$ cat config.mk
export PLATFORM = asap7
export DESIGN_NAME = lift_scheduler_flat
export DESIGN_NICKNAME = d
export VERILOG_FILES = /design/src/rtl/lift_scheduler_pkg.sv /design/src/rtl/lift_scheduler_if.sv /design/src/rtl/lift_scheduler_call_latch.sv /design/src/rtl/lift_scheduler.sv /design/src/flat_wrapper.sv
export SDC_FILE = /design/constraint.sdc
export NUM_CORES = 1
export LEC_CHECK = 0
export ABC_AREA = 0
export BUFFER_PORTS_ARGS = -buffer_cell BUFx2_ASAP7_75t_R
export CAP_MARGIN = 30
export CORE_MARGIN = 0.75
export CORE_UTILIZATION = 35
export CORNER = BC
export DETAILED_ROUTE_END_ITERATION = 6
export GPL_ROUTABILITY_DRIVEN = 0
export PLACE_DENSITY_LB_ADDON = 0.2
export REMOVE_ABC_BUFFERS = 1
export SLEW_MARGIN = 20
export SYNTH_ARGS = -nofsm -noshare
export SYNTH_HDL_FRONTEND = slang
export SYNTH_SLANG_ARGS = --single-unit
export TNS_END_PERCENT = 20
$ cat constraint.sdc
# times in ps, capacitances in fF
create_clock -name clk -period 254 [get_ports clk]
set_input_delay 25.4 -clock clk [delete_from_list [all_inputs] [get_ports clk]]
set_output_delay 25.4 -clock clk [all_outputs]
set_load 2 [all_outputs]
$ cat src/rtl/lift_scheduler_pkg.sv
// Shared types and floor helpers for the lift request scheduler.
package elevator_pkg;
    localparam int NFLOORS = 7;
    localparam logic [2:0] F_FST = 3'd1;
    localparam logic [2:0] F_TOP = 3'd7;
    localparam logic ON  = 1'b1;
    localparam logic OFF = 1'b0;

    typedef enum logic [1:0] {STOP = 2'b00, DOWN = 2'b01, UP = 2'b10, UPDOWN = 2'b11} dir_e;
    typedef enum logic [1:0] {IDLE, MOVE, DOOR} sched_state_e;
    typedef logic [NFLOORS-1:0] floor_vec_t;

    // There is no UP button on the top floor and no DOWN button on the ground floor.
    localparam floor_vec_t UP_VALID = 7'b0111111;
    localparam floor_vec_t DN_VALID = 7'b1111110;

    function automatic floor_vec_t floor_bit(input logic [2:0] f);
        floor_vec_t v = '0;
        for (int i = 0; i < int'(F_TOP); i++) v[i] = (i + 1 == int'(f));
        return v;
    endfunction

    function automatic floor_vec_t above_mask(input logic [2:0] f);
        floor_vec_t v = '0;
        for (int i = 0; i < int'(F_TOP); i++) v[i] = (i + 1 > int'(f));
        return v;
    endfunction

    function automatic floor_vec_t below_mask(input logic [2:0] f);
        floor_vec_t v = '0;
        for (int i = 0; i < int'(F_TOP); i++) v[i] = (i + 1 < int'(f));
        return v;
    endfunction
endpackage

$ cat src/rtl/lift_scheduler_if.sv
// Panel/Lift-side signal bundle of the scheduler; master = environment, slave = scheduler.
interface lift_scheduler_if;
    import elevator_pkg::*;
    logic       enable;
    floor_vec_t carCall;
    floor_vec_t upCall;
    floor_vec_t downCall;
    logic [2:0] nextFloor;
    logic       move;
    logic [2:0] currentFloor;
    logic [1:0] currentDirection;
    logic       doorState;
    floor_vec_t pendingCalls;

    modport master (
        output enable, carCall, upCall, downCall, nextFloor, move,
        input  currentFloor, currentDirection, doorState, pendingCalls
    );
    modport slave (
        input  enable, carCall, upCall, downCall, nextFloor, move,
        output currentFloor, currentDirection, doorState, pendingCalls
    );
endinterface

$ cat src/rtl/lift_scheduler_call_latch.sv
// Pending car/up/down call registers with floor-clear port and above/below/at-floor queries.
module call_latch
    import elevator_pkg::*;
(
    input  logic       clk,
    input  logic       reset,
    input  floor_vec_t car_i,
    input  floor_vec_t up_i,
    input  floor_vec_t dn_i,
    input  logic [2:0] clr_floor_i,
    input  logic       clr_car_i,
    input  logic       clr_up_i,
    input  logic       clr_dn_i,
    input  logic [2:0] qfloor_i,
    output floor_vec_t pending_o,
    output logic       above_o,
    output logic       below_o,
    output logic       at_car_o,
    output logic       at_up_o,
    output logic       at_dn_o
);
    floor_vec_t car_q, car_d, up_q, up_d, dn_q, dn_d;
    floor_vec_t clr_m, q_m;

    // A press landing on a floor being cleared is dropped: clear wins.
    always_comb begin
        clr_m = floor_bit(clr_floor_i);
        car_d = (car_q | car_i) & ~({NFLOORS{clr_car_i}} & clr_m);
        up_d  = (up_q | (up_i & UP_VALID)) & ~({NFLOORS{clr_up_i}} & clr_m);
        dn_d  = (dn_q | (dn_i & DN_VALID)) & ~({NFLOORS{clr_dn_i}} & clr_m);
    end

    always_ff @(posedge clk) begin
        if (reset) begin
            car_q <= '0;
            up_q  <= '0;
            dn_q  <= '0;
        end else begin
            car_q <= car_d;
            up_q  <= up_d;
            dn_q  <= dn_d;
        end
    end

    assign q_m       = floor_bit(qfloor_i);
    assign pending_o = car_q | up_q | dn_q;
    assign above_o   = |(pending_o & above_mask(qfloor_i));
    assign below_o   = |(pending_o & below_mask(qfloor_i));
    assign at_car_o  = |(car_q & q_m);
    assign at_up_o   = |(up_q & q_m);
    assign at_dn_o   = |(dn_q & q_m);
endmodule

$ cat src/rtl/lift_scheduler.sv
// Collective (same-direction-first) scheduler closing the loop around Lift.
// Build option: LIFT_SCHED_DOOR_REOPEN_EN re-arms the door timer on calls at the open floor.
module lift_scheduler
    import elevator_pkg::*;
#(
    parameter int DOOR_CLK = 10000000
) (
    input logic             clk,
    input logic             reset,
    lift_scheduler_if.slave bus
);
    localparam int CW = (DOOR_CLK > 1) ? $clog2(DOOR_CLK) : 1;
    localparam logic [CW-1:0] CNT_LOAD = CW'(DOOR_CLK - 1);

    sched_state_e  state_q, state_d;
    dir_e          dir_q, dir_d;
    logic          door_q, door_d, pref_up_q, pref_up_d;
    logic [CW-1:0] cnt_q, cnt_d;
    logic [2:0]    floor_q, floor_d, arrival_q, arrival_d, qfloor;
    logic          move_q, move_prev_q, arrived;
    logic          above, below, at_car, at_up, at_dn, at_any, stop, reload;
    logic          clr_car, clr_up, clr_dn;

    // While travelling, stop decisions are taken against the floor just reached.
    assign arrived = move_prev_q & ~move_q;
    assign qfloor  = (state_q == MOVE) ? arrival_q : floor_q;
    assign at_any  = at_car | at_up | at_dn;
    assign stop    = (dir_q == UP) ? (at_car | at_up | ~above) : (at_car | at_dn | ~below);

`ifdef LIFT_SCHED_DOOR_REOPEN_EN
    assign reload = (state_q == DOOR) &&
        |((bus.carCall | (bus.upCall & UP_VALID) | (bus.downCall & DN_VALID)) & floor_bit(floor_q));
`else
    assign reload = 1'b0;
`endif

    call_latch u_calls (
        .clk        (clk),
        .reset      (reset),
        .car_i      (bus.carCall),
        .up_i       (bus.upCall),
        .dn_i       (bus.downCall),
        .clr_floor_i(qfloor),
        .clr_car_i  (clr_car),
        .clr_up_i   (clr_up),
        .clr_dn_i   (clr_dn),
        .qfloor_i   (qfloor),
        .pending_o  (bus.pendingCalls),
        .above_o    (above),
        .below_o    (below),
        .at_car_o   (at_car),
        .at_up_o    (at_up),
        .at_dn_o    (at_dn)
    );

    always_comb begin : track
        floor_d   = floor_q;
        arrival_d = arrival_q;
        if (bus.move) arrival_d = bus.nextFloor;
        if (arrived)  floor_d   = arrival_q;
    end

    always_comb begin : next_state
        state_d = state_q;
        case (state_q)
            IDLE:    if (at_any) state_d = DOOR;
                     else if (above || below) state_d = MOVE;
            MOVE:    if (arrived && stop) state_d = DOOR;
            DOOR:    if (cnt_q == '0 && !reload) state_d = IDLE;
            default: state_d = IDLE;
        endcase
    end

    always_comb begin : outputs
        dir_d     = dir_q;
        door_d    = door_q;
        cnt_d     = cnt_q;
        pref_up_d = pref_up_q;
        clr_car   = 1'b0;
        clr_up    = 1'b0;
        clr_dn    = 1'b0;
        case (state_q)
            IDLE: begin
                dir_d = STOP;
                if (at_any) begin
                    door_d  = ON;
                    cnt_d   = CNT_LOAD;
                    clr_car = 1'b1;
                    clr_up  = 1'b1;
                    clr_dn  = 1'b1;
                end else if (pref_up_q && above) begin
                    dir_d = UP;
                end else if (below) begin
                    dir_d     = DOWN;
                    pref_up_d = 1'b0;
                end else if (above) begin
                    dir_d     = UP;
                    pref_up_d = 1'b1;
                end
            end
            MOVE: begin
                // Opposite-direction hall call is only served here when nothing lies beyond.
                if (arrived && stop) begin
                    dir_d   = STOP;
                    door_d  = ON;
                    cnt_d   = CNT_LOAD;
                    clr_car = 1'b1;
                    clr_up  = (dir_q == UP) ? 1'b1 : ~below;
                    clr_dn  = (dir_q == UP) ? ~above : 1'b1;
                end
            end
            DOOR: begin
                clr_car = 1'b1;
                clr_up  = 1'b1;
                clr_dn  = 1'b1;
                if (reload)              cnt_d  = CNT_LOAD;
                else if (cnt_q == '0)    door_d = OFF;
                else                     cnt_d  = cnt_q - 1'b1;
            end
            default: dir_d = STOP;
        endcase
        if (!bus.enable) begin
            clr_car = 1'b0;
            clr_up  = 1'b0;
            clr_dn  = 1'b0;
        end
    end

    always_ff @(posedge clk) begin : state_reg
        if (reset)           state_q <= IDLE;
        else if (bus.enable) state_q <= state_d;
    end

    always_ff @(posedge clk) begin : regs
        if (reset) begin
            dir_q       <= STOP;
            door_q      <= OFF;
            cnt_q       <= '0;
            pref_up_q   <= 1'b1;
            floor_q     <= F_FST;
            arrival_q   <= F_FST;
            move_q      <= 1'b0;
            move_prev_q <= 1'b0;
        end else if (bus.enable) begin
            dir_q       <= dir_d;
            door_q      <= door_d;
            cnt_q       <= cnt_d;
            pref_up_q   <= pref_up_d;
            floor_q     <= floor_d;
            arrival_q   <= arrival_d;
            move_q      <= bus.move;
            move_prev_q <= move_q;
        end
    end

    assign bus.currentFloor     = floor_q;
    assign bus.currentDirection = dir_q;
    assign bus.doorState        = door_q;
endmodule

$ cat src/flat_wrapper.sv
// flat-port wrapper written by rule: the top's interface ports become plain ports
module lift_scheduler_flat import elevator_pkg::*;
#(
    parameter int DOOR_CLK = 10000000
)
  (clk, reset, bus_enable, bus_carCall, bus_upCall, bus_downCall, bus_nextFloor, bus_move, bus_currentFloor, bus_currentDirection, bus_doorState, bus_pendingCalls);
  lift_scheduler_if bus_i ();
  input logic clk;
  input logic reset;
  input wire logic [$bits(bus_i.enable)-1:0] bus_enable;
  input wire logic [$bits(bus_i.carCall)-1:0] bus_carCall;
  input wire logic [$bits(bus_i.upCall)-1:0] bus_upCall;
  input wire logic [$bits(bus_i.downCall)-1:0] bus_downCall;
  input wire logic [$bits(bus_i.nextFloor)-1:0] bus_nextFloor;
  input wire logic [$bits(bus_i.move)-1:0] bus_move;
  output wire logic [$bits(bus_i.currentFloor)-1:0] bus_currentFloor;
  output wire logic [$bits(bus_i.currentDirection)-1:0] bus_currentDirection;
  output wire logic [$bits(bus_i.doorState)-1:0] bus_doorState;
  output wire logic [$bits(bus_i.pendingCalls)-1:0] bus_pendingCalls;
  assign bus_i.enable = bus_enable;
  assign bus_i.carCall = bus_carCall;
  assign bus_i.upCall = bus_upCall;
  assign bus_i.downCall = bus_downCall;
  assign bus_i.nextFloor = bus_nextFloor;
  assign bus_i.move = bus_move;
  assign bus_currentFloor = bus_i.currentFloor;
  assign bus_currentDirection = bus_i.currentDirection;
  assign bus_doorState = bus_i.doorState;
  assign bus_pendingCalls = bus_i.pendingCalls;
  lift_scheduler #(.DOOR_CLK(DOOR_CLK)) u_core (.clk(clk), .reset(reset), .bus(bus_i));
endmodule
; Word level (Yosys, flattened, before mapping)
; Cells that the tools add are included.
[op_classes]
n_addsub = 1
n_lt_le_gt_ge = 13
bitwise = 31
reduce_logical = 19
eq_ne = 15
muxes = 35
[op_table]
columns = cell, count
row1 = $mux 24, 3
row2 = $pmux 24 s3, 1
row3 = $and 7x7->7, 10
row4 = $reduce_or 7->1, 5
row5 = $or 7x7->7, 4
row6 = $logic_not 24->1, 1
row7 = $sub 24x1->24 const B, 1
row8 = $not 7->7, 3
row9 = $mux 2, 9
row10 = $mux 1, 15
row11 = $reduce_and 5->1, 3
row12 = $eq 3x3->1 const A, 4
row13 = $gt 3x3->1 const A, 4
row14 = $pmux 1 s3, 4
row15 = $pmux 2 s3, 2
row16 = $lt 3x3->1 const A, 3
row17 = $and 7x6->7, 1
row18 = $or 7x6->7, 1
row19 = $eq 2x3->1 const A, 2
row20 = $gt 2x3->1 const A, 2
row21 = $lt 2x3->1 const A, 2
row22 = $not 1->1, 6
row23 = $or 1x1->1, 5
row24 = $eq 2x2->1 const B, 2
row25 = 17 further kinds, 21
[totals]
inputBits = 28
out_inout_bits = 13
ff_bits = 59
elab_cells = 126

; Logic depth before layout (Yosys ltp)
; Gate-level depths: netlist of the first run.
[depth]
depth_word = 15
mapped_depth = 13
depth_no_buf = 9

; Cells and area by module
; A second synthesis of the first run with hierarchy kept.
[unflattened]
hier_cells = 431
hier_area_um2 = 53.144
[by_module_without_submodules]
columns = mod, cells_per_inst, area_per_inst_um2, seq_area_each_um2, instances
row1 = lift_scheduler, 271, 34.321, 11.081, 1
row2 = call_latch, 160, 18.823, 6.124, 1

; Worst setup path after synthesis of the first run
; OpenSTA, ideal clock, no wires.
[synth_timing]
path_kind = flip-flop to flip-flop
start = register u_core.state_q[1]
end = register u_core.u_calls.car_q[6]
period_less_slack_ps = 287.4
required_ps = 243.9
t_arrival_ps = 277.3
setup_slack_ps = -33.4
setup_ps = 10.1
stages_incl_launch_ff = 13
path_buffers = 3
path_cell_list = DFFHQNx1 > BUFx6f > INVx6 > BUFx6f > OR4x1 > AO22x2 > OA22x2 > AND3x2 > AND4x2 > OA33x2 > BUFx6f > OR3x1 > OA211x2
[synth_between]
elab_chain_len = 15
word_cells_on_any_way = 50
classes_between = 13 x order compare / 9 x eq/ne / 6 x mux / 15 x bitwise / 7 x reduce/logical
[synth_rtl]
columns = item, line
row1 = start: declaration, lift_scheduler.sv:15  ; sched_state_e state_q, state_d;
row2 = start signal: assignment, lift_scheduler.sv:131  ; else if (bus.enable) state_q <= state_d;
row3 = $eq 2x1->1, "lift_scheduler.sv:26, lift_scheduler.sv:82"
row4 = $mux 3, lift_scheduler.sv:26  ; assign qfloor = (state_q == MOVE) ? arrival_q : floor_q;
row5 = $lt 1x3->1 (tied with other cells), lift_scheduler_pkg.sv:31  ; for (int i = 0; i < int'(F_TOP); i++) v[i] = (i + 1 < int'(f));
row6 = $and 7x6->7 (tied with other cells), lift_scheduler_call_latch.sv:48  ; assign below_o = |(pending_o & below_mask(qfloor_i));
row7 = "$reduce_or 7->1, on equally long branches", --
row8 = $not 1->1 (tied with other cells), lift_scheduler.sv:28  ; assign stop = (dir_q == UP) ? (at_car | at_up | ~above) : (at_car | at_dn | ~below);
row9 = $or 1x1->1, lift_scheduler.sv:28
row10 = $mux 1, lift_scheduler.sv:28
row11 = $logic_and 1x1->1, lift_scheduler.sv:103  ; if (arrived && stop) begin
row12 = $mux 1, lift_scheduler.sv:103
row13 = $pmux 1 s3, lift_scheduler.sv:82  ; case (state_q)
row14 = $mux 1, lift_scheduler.sv:122  ; if (!bus.enable) begin
row15 = $and 7x7->7 *, lift_scheduler_call_latch.sv:28  ; car_d = (car_q | car_i) & ~({NFLOORS{clr_car_i}} & clr_m);
row16 = $not 7->7 *, lift_scheduler_call_latch.sv:28
row17 = $and 7x7->7 *, lift_scheduler_call_latch.sv:28
row18 = end signal: assignment, lift_scheduler_call_latch.sv:39  ; car_q <= car_d;
row19 = end: declaration, lift_scheduler_call_latch.sv:22  ; floor_vec_t car_q, car_d, up_q, up_d, dn_q, dn_d;
; Mark *: on every way between the ends. The rest lies on a longest branch, timed or not.
; A chain may end at the register's enable or synchronous reset.

; Worst setup path after layout of the first run
[layout_timing]
start = register u_core.state_q[0]
end = register u_core.u_calls.up_q[0]
[layout_between]
elab_chain_len = 15
word_cells_on_any_way = 51
classes_between = 13 x order compare / 9 x eq/ne / 7 x mux / 15 x bitwise / 7 x reduce/logical
[layout_rtl]
columns = item, line
row1 = $eq 2x1->1, "lift_scheduler.sv:26, lift_scheduler.sv:82"
row2 = $mux 3, lift_scheduler.sv:26
row3 = $lt 1x3->1 (tied with other cells), lift_scheduler_pkg.sv:31
row4 = $and 7x6->7 (tied with other cells), lift_scheduler_call_latch.sv:48
row5 = "$reduce_or 7->1, on equally long branches", --
row6 = $not 1->1 (tied with other cells), "lift_scheduler.sv:28, lift_scheduler.sv:108"
row7 = $or 1x1->1, lift_scheduler.sv:28
row8 = $mux 1, lift_scheduler.sv:28
row9 = $logic_and 1x1->1, lift_scheduler.sv:103
row10 = $mux 1, lift_scheduler.sv:103
row11 = $pmux 1 s3, lift_scheduler.sv:82
row12 = $mux 1, lift_scheduler.sv:122
row13 = $and 7x7->7 *, lift_scheduler_call_latch.sv:29  ; up_d = (up_q | (up_i & UP_VALID)) & ~({NFLOORS{clr_up_i}} & clr_m);
row14 = $not 7->7 *, lift_scheduler_call_latch.sv:29
row15 = $and 7x7->7 *, lift_scheduler_call_latch.sv:29
row16 = end signal: assignment, lift_scheduler_call_latch.sv:40  ; up_q <= up_d;
row17 = end: declaration, lift_scheduler_call_latch.sv:22
; Marked as above.

==> results of run 1 <==
==> worst min-delay path, cell delays in order <==
cell,delay (ps)
BUFx2,10
OR2x2,15
AO21x1,15
==> per-stage QoR <==
stage	instance area (sq um)	cells	setup slack, ps
6_report	75.5	711	-39.4
5_1_grt	75.5	711	-46.5
3_3_place_gp	71.1	672	-46.2
4_1_cts	75.2	709	-38.1
3_5_place_dp	71.1	672	-48.7
2_1_floorplan	55.8	433	-158
==> state kept, by name (all words and copies together) (netlist names) <==
| name | flops |
|---|---|
| u_core.cnt_q | 24 |
| u_core.u_calls.car_q | 7 |
| u_core.u_calls.dn_q | 7 |
| u_core.u_calls.up_q | 7 |
| u_core.arrival_q | 3 |
| u_core.bus.currentFloor | 3 |
| u_core.bus.currentDirection | 2 |
| u_core.state_q | 2 |
| u_core.bus.doorState | 1 |
| u_core.move_prev_q | 1 |
| u_core.move_q | 1 |
| u_core.pref_up_q | 1 |
==> cells in the mapped netlist <==
cell type   n
AO32x1      4
AOI221x1   18
OA22x2      2
DFFHQNx1   59
NAND2x2     2
OR2x2       8
AND4x1     12
OA211x2    25
AO21x1     27
AOI211x1    7
AO221x1     1
BUFx3       4
OAI21x1     4
AOI21x1    14
AO211x2     1
AND5x1      5
NAND3x1     7
AO222x2     1
INVx6       1
OR4x1       8
AND2x2     16
OA21x2     27
AOI22x1     1
AND5x2      2
OA31x2      2
AND3x1     31
NOR2x2      2
AO22x1      2
AND2x4      3
BUFx6f      7
NOR2x1     11
NAND2x1    27
BUFx2      16
NOR3x1      1
INVx1      56
BUFx4f      1
XOR2x2      1
OR3x1      29
INVx2       2
AO22x2      1
OA33x2      5
AND3x2      2
AO31x2      5
AND4x2      1
==> worst max path at each step <==
stage | startpoint | to | slack [ps] | cells past startpoint
after floorplan | u_core.state_q[0] | u_core.cnt_q[21] | -158 | 9
after global placement | u_core.state_q[1] | u_core.u_calls.up_q[0] | -46 | 9
after detailed placement | u_core.state_q[1] | u_core.u_calls.up_q[0] | -49 | 9
after CTS | u_core.state_q[0] | u_core.u_calls.up_q[3] | -38 | 14
after global routing | u_core.state_q[0] | u_core.u_calls.up_q[1] | -47 | 14
final | u_core.state_q[0] | u_core.u_calls.up_q[0] | -39 | 10
==> area by class of cell <==
class	count	share of cell area [%]
clock inverter	2	0.193
multi-input combinational	315	48.2
timing repair buffer	168	19.2
inverter	59	3.57
sequential	59	22.8
tap	94	3.63
clock buffer	14	2.41
==> cells by family (layout without fill, tap and decap cells) <==
family | count (synthesis) | in the layout | share of synthesized area, %
buffers and inverters | 87 | 243 | 9.13
AO/OA/AOI/OAI | 147 | 147 | 32.9
XOR/XNOR | 1 | 1 | 0.274
AND/OR/NAND/NOR | 167 | 167 | 28.2
flip-flops | 59 | 59 | 29.4
==> layer usage <==
layer	routed length, um	up-vias	track usage, %
M7	0	-	0
M6	0	0	0
M5	32	0	2.13
M4	65	40	2.15
M3	752	187	18.7
M2	569	2677	18.4
M1	-	1990	-
==> power groups by stage <==
stage | Combinational, W | Sequential [W] | Clock [W]
floorplan | 0.000937 | 0.000586 | 0
global placement | 0.00140 | 0.000536 | 0
detailed placement | 0.00141 | 0.000536 | 0
CTS | 0.00145 | 0.000526 | 0.000325
global route | 0.00153 | 0.000530 | 0.000336
finish | 0.00147 | 0.000526 | 0.000322
==> timing repair <==
item | CTS | global route
hold endpoints to repair | 20 | 1
pin swaps | 12 | 17
hold buffers | 20 | 1
setup buffers | 1 | 1
setup endpoints to repair | 51 | 51
gates resized for setup | 13 | 2
==> run_results.csv, run 1 <==
group,metric,value,unit
cells_and_area,diodes,0,
worst_setup_path,path_delay_family,"simple AND/OR/NAND/NOR gates",
power,internal-power,0.00138,W
min_path,hp-class,"input port to flop",
worst_setup_path,r2r_start,"u_core.state_q[0]",
worst_setup_path,path_cells,"BUFx3 > OR3x1 > BUFx6f > AND3x1 > OA33x2 > AND3x4 > AND4x2 > OA33x2 > OR3x1 > OA211x2",
clock_network,cts_buffers,9,
power,p_leak,53.1,nW
clock_network,htreeDepth,3,
worst_setup_path,rrSetupSlack,-39,ps
global_routing,grt_max_degree,40,
sta,finalHoldViolCount,0,
yosys,ys_ff_latch,59,
sta,fin_ws,-39.4,ps
yosys,ys_warn_count,1,
global_routing,globalRouteOverflowTotal,0,
sta,setup_violations,51,
floorplan,die-area,208,sq um
cells_and_area,final_cell_mix,"97 x BUFx3, 59 x BUFx2, 58 x DFFHQNx1, 55 x INVx1, 29 x AND3x1",
clock_network,clkSinkCount,59,
floorplan,initial_core_util,35.7,%
sta,min_period,293,ps
global_routing,grt_pass1_vias,4833,
cells_and_area,finalNetCount,640,
power,p_sw,0.000939,W
clock_network,cts_buffer_depth,2,
yosys,synth_cell_types,44,
worst_setup_path,worstRegToRegCells,10,
clock_network,root_buffer,"BUFx4",
cells_and_area,ff_latch_area,17.2,sq um
power,power.total,0.00232,W
floorplan,num_rows,47,
yosys,seq_area_frac_synth,29.4,%
cells_and_area,mostFrequentLayoutCell,"BUFx3",
cells_and_area,area_growth,29.3,%
yosys,syn_avg_cell_area,0.127,sq um
status,status,"finished with violations",
floorplan,die_x,14.4,um
power,ir_drop,7.77,mV
yosys,synthesis.area,58.4,sq um
worst_setup_path,worst-path-buf-inv,2,
yosys,synth_top_area_share,29.4,%
sta,grt_setup_unrepaired,"true",
sta,worst_pin_slew,113,ps
flow_run,drv_cap,0,
yosys,synthTopCellsByArea,"DFFHQNx1 29%, AOI221x1 6.3%, OA211x2 5.0%",
cells_and_area,finalCoreUtilization,46.1,%
worst_setup_path,arrival,339,ps
clock_network,path_clk_slew,17,ps
worst_setup_path,cp-start-kind,"flop",
yosys,yosysTopAreaCell,"DFFHQNx1",
route,vias,4894,
sta,fmax,3410,MHz
yosys,syn_inst,461,
clock_network,clock_latency,47,ps
min_path,whs_path_depth,3,
global_routing,grt_use_total,8.58,%
worst_setup_path,end_kind,"flop",
worst_setup_path,cp_slowest_cell,"DFFHQNx1",
route,totalWireLength,1.42,mm
sta,finClkSkew,3.57,ps
sta,relSlewSlack,64.8,%
worst_setup_path,worstReg2RegEnd,"u_core.u_calls.up_q[0]",
global_routing,grt_pass1_wl,2.27,mm
sta,maxSlewViolCount,0,
power,powerDensity,30700,mW/mm^2
floorplan,coreArea,164,sq um
route,final_antenna_net_count,0,
worst_setup_path,worstPathMaxFanout,7,
sta,fin_crit_sh,116,%
power,p_comb_share,63.4,%
power,p_sw_share,40.6,%
clock_network,tritoncts,"built",
status,violations,"setup timing",
power,clkPwrFrac,13.9,%
place,dp_hpwl,1.10,mm
worst_setup_path,critical_path_class,"flop to flop",
floorplan,die_y,14.4,um
cells_and_area,fillers,822,
worst_setup_path,slowest_delay,46,ps
route,routedWlPerCell,2.00,um
route,viasPerCell,6.88,
sta,whs,5.76,ps
route,drc_errors,0,
cells_and_area,multiInputGateArea,36.4,sq um
min_path,holdPathEnd,"u_core.arrival_q[0]",
route,dr.pass1.iters,4,
route,drtIter0Drc,128,
sta,setup_tns,-1597,ps
worst_setup_path,critPathRequiredTime,299,ps
min_path,worstHoldStart,"bus_nextFloor[0]",
place,portBuffers,38,
power,power_frac_seq,22.7,%
floorplan,ios,41,
cells_and_area,layout-drive-gt1-share,48.9,%
No activity file was read; power rests on OpenSTA's default activity.
==> inputs of run 2 (changes only) <==
- clock period: 254 -> 250 ps (I/O delays scaled with it)
==> run 2 against run 1 <==
The flow still finishes with violations (setup timing); sequential share of layout area about the same; design area down 0.19%; non-clock buffer count up 6; die area unchanged; fmax up 0.28%; worst hold slack worse by 2.0 ps; first-iteration DRC count up 0.78%; critical endpoint is now u_core.u_calls.car_q[0]; largest power group unchanged.
==> run_results.csv, run 2 (synthesis gave the netlist of run 1 again) <==
group,metric,value,unit
status,status,"finished with violations",
status,violations,"setup timing",
place,dp_hpwl,1.09,mm
cells_and_area,finalCoreUtilization,46.0,%
worst_setup_path,path_cells,"BUFx3 > BUFx6f > OR3x2 > BUFx3 > AOI211x1 > AO32x1 > NOR3x1 > AND4x2 > OA33x2 > OR3x1 > OA211x2",
clock_network,clock_latency,47,ps
sta,finalHoldViolCount,0,
route,totalWireLength,1.42,mm
route,routedWlPerCell,1.99,um
clock_network,cts_buffer_depth,2,
global_routing,globalRouteOverflowTotal,0,
worst_setup_path,cpMostUsedCell,"BUFx3",
sta,setup_violations,51,
floorplan,die-area,208,sq um
route,wl_m3,755,um
power,ir_drop,5.43,mV
floorplan,die_y,14.4,um
cells_and_area,design_area,75.4,sq um
route,drtIter0Drc,129,
route,dr.pass1.iters,4,
global_routing,grt_pass1_wl,2.26,mm
clock_network,tritoncts,"built",
power,powerDensity,30200,mW/mm^2
floorplan,die_x,14.4,um
cells_and_area,regMostFlops,"u_core.cnt_q",
cells_and_area,ff_latch_area,17.2,sq um
power,p_sw,0.000938,W
worst_setup_path,critical_path_class,"flop to flop",
place,place_area,71.7,sq um
cells_and_area,fillers,830,
min_path,hp-class,"input port to flop",
sta,maxSlewViolCount,0,
floorplan,ios,41,
clock_network,path_clk_slew,15,ps
route,route.m4.wl,74,um
power,power_frac_seq,23.4,%
sta,relSlewSlack,63.4,%
place,portBuffers,38,
clock_network,cts_buffers,9,
worst_setup_path,cp_slowest_cell,"DFFHQNx1",
flow_run,drv_cap,0,
power,internal-power,0.00134,W
sta,grt_setup_unrepaired,"true",
route,drc_errors,0,
cells_and_area,diodes,0,
route,viasPerCell,7.02,
route,vias,5028,
worst_setup_path,path_delay_family,"compound AO/OA/AOI/OAI gates",
floorplan,coreArea,164,sq um
floorplan,num_rows,47,
cells_and_area,area_growth,29.0,%
sta,fin_crit_sh,117,%
power,power.total,0.00228,W
clock_network,htreeDepth,3,
worst_setup_path,critPathRequiredTime,294,ps
clock_network,root_buffer,"BUFx4",
worst_setup_path,end_kind,"flop",
power,p_sw_share,41.2,%
route,final_antenna_net_count,0,
clock_network,clkSinkCount,59,
sta,worst_pin_slew,117,ps
sta,fmax,3420,MHz
sta,fin_ws,-42.6,ps
cells_and_area,final_cell_mix,"106 x BUFx3, 59 x BUFx2, 58 x DFFHQNx1, 55 x INVx1, 29 x AND3x1",
power,p_comb_share,64.9,%
sta,min_period,293,ps
cells_and_area,stdcell_count,716,
route,wl_m2,569,um
worst_setup_path,arrival,337,ps
cells_and_area,multiInputGateArea,36.3,sq um
global_routing,grt_use_total,8.48,%
cells_and_area,largest_reg_flops,24,
worst_setup_path,worstPathMaxFanout,6,
sta,finClkSkew,3.15,ps
floorplan,initial_core_util,35.7,%
place,dp_cells,679,
cells_and_area,finalNetCount,646,
worst_setup_path,slowest_delay,45,ps
power,p_leak,53.0,nW
cells_and_area,mostFrequentLayoutCell,"BUFx3",
global_routing,grt_pass1_vias,4672,
power,clkPwrFrac,11.6,%
worst_setup_path,cp-start-kind,"flop",
global_routing,grt_max_degree,40,
worst_setup_path,worst-path-buf-inv,3,
cells_and_area,layout-drive-gt1-share,49.2,%
-- run 2: cell count changes in the layout (fill, tap and decap cells not counted) --
cell     delta
BUFx24      -1
NAND3x1     +1
BUFx3       +9
INVx3       -1
BUFx6f      -2
NAND3x2     -1
-- run 2: final cells by class --
| type | count | area share, % |
|---|---|---|
| clock inverters | 1 | 0.0967 |
| inverters | 59 | 3.58 |
| multi-input cells | 315 | 48.1 |
| clock buffers | 14 | 1.93 |
| flip-flops and latches | 59 | 22.8 |
| well taps | 94 | 3.64 |
| repair buffers | 174 | 19.8 |
-- run 2: through the flow --
stage               worst slack [ps]  hold WS (ps)  setup TNS, ps
floorplan                       -162          19.7          -6547
global placement               -50.2          38.9          -2100
detailed placement             -53.2          39.6          -2243
CTS                            -40.6          2.28          -1702
global route                   -49.8          1.23          -2122
finish                         -42.6          3.74          -1784
-- run 2: what timing repair did --
action	4_1_cts	5_1_grt
setup buffers	2	0
resized for setup	12	1
hold buffers	20	0
pin swaps	15	5
setup endpoints to repair	51	51
hold endpoints to repair	20	0
-- run 2: worst min-delay path: cells and delay by family --
family,cells,cell delay (ps)
AO/OA/AOI/OAI,2,27
buffers and inverters,1,10
-- run 2: final timing paths --
check	start	endpoint	slack, ps	cells after the start
hold / removal	bus_carCall[4]	u_core.u_calls.car_q[4]	4	3
hold reg to reg	u_core.cnt_q[19]	u_core.cnt_q[19]	40	1
setup reg to reg	u_core.state_q[0]	u_core.u_calls.car_q[0]	-43	11
setup / recovery	u_core.state_q[0]	u_core.u_calls.car_q[0]	-43	11
-- run 2: per-layer routing --
| metal | part of all wire (%) | track usage, % | vias up |
|---|---|---|---|
| M1 | - | - | 2002 |
| M2 | 40 | 18.3 | 2781 |
| M3 | 53 | 18.4 | 208 |
| M4 | 5.2 | 2.30 | 37 |
| M5 | 1.6 | 1.77 | 0 |
| M6 | 0 | 0 | 0 |
| M7 | 0 | 0 | - |
-- run 2: power groups by stage --
stage / clock, W / sequential (W) / combinational, W
2_1_floorplan: 0 / 0.000595 / 0.000952
3_3_place_gp: 0 / 0.000544 / 0.00143
3_5_place_dp: 0 / 0.000544 / 0.00144
4_1_cts: 0.000269 / 0.000534 / 0.00148
5_1_grt: 0.000281 / 0.000537 / 0.00154
6_report: 0.000265 / 0.000533 / 0.00148
==> inputs of run 3 (changes only) <==
- CTS_CLUSTER_DIAMETER: unset -> 30
- HOLD_SLACK_MARGIN: unset -> 2.0
- RECOVER_POWER: unset -> 50
==> run 3 against run 2 <==
The run still ends with setup timing unresolved; largest power group unchanged; highest routed layer unchanged; non-clock buffer count up 1; sequential power about the same; largest cell class unchanged; register-to-register slack about the same; routed wire length up 0.56%; combinational power about the same.
==> run_results.csv, run 3 (synthesis gave the netlist of run 1 again) <==
group,metric,value,unit
status,status,"finished with violations",
status,violations,"setup timing",
cells_and_area,fillers,831,
power,clkPwrFrac,11.6,%
clock_network,htreeDepth,3,
floorplan,num_rows,47,
power,internal-power,0.00134,W
route,totalWireLength,1.43,mm
sta,min_period,293,ps
route,viasPerCell,7.03,
sta,fin_crit_sh,117,%
cells_and_area,regMostFlops,"u_core.cnt_q",
global_routing,grt_pass1_vias,4672,
global_routing,globalRouteOverflowTotal,0,
sta,grt_setup_unrepaired,"true",
worst_setup_path,cp_slowest_cell,"DFFHQNx1",
sta,maxSlewViolCount,0,
clock_network,root_buffer,"BUFx4",
power,powerDensity,30200,mW/mm^2
route,drtIter0Drc,118,
global_routing,grt_max_degree,40,
clock_network,clkSinkCount,59,
floorplan,coreArea,164,sq um
cells_and_area,area_growth,29.1,%
clock_network,path_clk_slew,16,ps
floorplan,die_y,14.4,um
place,dp_hpwl,1.09,mm
cells_and_area,largest_reg_flops,24,
sta,fin_ws,-43.1,ps
cells_and_area,design_area,75.4,sq um
place,dp_slack,-53.2,ps
sta,whs,6.13,ps
cells_and_area,diodes,0,
worst_setup_path,arrival,337,ps
floorplan,ios,41,
power,power_frac_seq,23.4,%
place,portBuffers,38,
cells_and_area,finalCoreUtilization,46.1,%
route,dr.pass1.iters,4,
power,p_sw_share,41.2,%
worst_setup_path,cp-start-kind,"flop",
clock_network,cts_buffers,9,
power,ir_drop,5.43,mV
worst_setup_path,cpMostUsedCell,"BUFx3",
min_path,hp-class,"input port to flop",
power,p_leak,53.0,nW
global_routing,grt_use_total,8.48,%
sta,worst_pin_slew,118,ps
sta,fmax,3410,MHz
worst_setup_path,worstPathMaxFanout,6,
clock_network,tritoncts,"built",
route,routedWlPerCell,2.00,um
power,p_comb_share,65.0,%
worst_setup_path,slowest_delay,45,ps
power,p_sw,0.000938,W
route,drc_errors,0,
cells_and_area,mostFrequentLayoutCell,"BUFx3",
worst_setup_path,path_cells,"BUFx3 > BUFx6f > OR3x2 > BUFx3 > AOI211x1 > AO32x1 > NOR3x1 > AND4x2 > OA33x2 > OR3x1 > OA211x2",
global_routing,grt_pass1_wl,2.26,mm
route,final_antenna_net_count,0,
cells_and_area,layout-drive-gt1-share,49.3,%
place,place_area,71.7,sq um
worst_setup_path,end_kind,"flop",
floorplan,initial_core_util,35.7,%
cells_and_area,finalNetCount,647,
route,vias,5044,
sta,setup_violations,51,
worst_setup_path,critical_path_class,"flop to flop",
cells_and_area,final_cell_mix,"104 x BUFx3, 62 x BUFx2, 58 x DFFHQNx1, 55 x INVx1, 29 x AND3x1",
floorplan,die-area,208,sq um
floorplan,die_x,14.4,um
clock_network,clock_latency,47,ps
worst_setup_path,critPathRequiredTime,294,ps
clock_network,cts_buffer_depth,2,
sta,finalHoldViolCount,0,
sta,finClkSkew,3.16,ps
flow_run,drv_cap,0,
sta,relSlewSlack,63.2,%
## run 3: path summary, 6_finish.rpt
path,start,end,slack [ps],depth (start not counted)
worst max register to register,u_core.state_q[0],u_core.u_calls.up_q[4],-43,11
worst min register to register,u_core.cnt_q[19],u_core.cnt_q[19],40,1
worst max-delay path,u_core.state_q[0],u_core.u_calls.up_q[4],-43,11
worst min-delay path,bus_nextFloor[0],u_core.arrival_q[0],6,3
## run 3: final cells by class
type	instances	area [sq um]	share of cell area (%)
Clock buffer	14	1.46	1.93
Clock inverter	1	0.0729	0.0966
Inverter	59	2.70	3.58
Multi-Input combinational cell	315	36.3	48.1
Sequential cell	59	17.2	22.8
Tap cell	94	2.74	3.63
Timing Repair Buffer	175	15.0	19.8
## run 3: power by group through the flow
stage	combinational [W]	clock, W	sequential (W)
5_1_grt	0.00154	0.000281	0.000537
4_1_cts	0.00148	0.000269	0.000534
6_report	0.00148	0.000265	0.000533
3_5_place_dp	0.00144	0	0.000544
2_1_floorplan	0.000952	0	0.000595
3_3_place_gp	0.00143	0	0.000544
## run 3: worst max-delay path, delay by kind of cell, from the launching register on
kind,cells,cell delay (ps)
simple gates,4,91
buf+inv,3,51
flops,1,45
compound gates,4,99
## run 3: through the flow
stage / power (W) / setup TNS (ps) / instances
finish: 0.00228 / -1803 / 717
global route: 0.00235 / -2122 / 717
CTS: 0.00228 / -1702 / 716
detailed placement: 0.00198 / -2243 / 679
global placement: 0.00197 / -2100 / 679
floorplan: 0.00155 / -6547 / 433
## run 3: what timing repair did
item / CTS / global route
hold buffers: 20 / 1
setup buffers: 2 / 0
setup endpoints to repair: 51 / 51
cloned: 0 / 0
pin swaps: 15 / 5
endpoints found under the hold margin: 20 / 1
gates resized for setup: 12 / 1
## run 3: routing by layer
| layer | track usage, % | vias to the layer above | wire length, um |
|---|---|---|---|
| M2 | 18.3 | 2801 | 575 |
| M1 | - | 2004 | - |
| M3 | 18.4 | 204 | 761 |
| M4 | 2.30 | 35 | 71 |
| M6 | 0 | 0 | 0 |
| M5 | 1.77 | 0 | 23 |
| M7 | 0 | - | 0 |
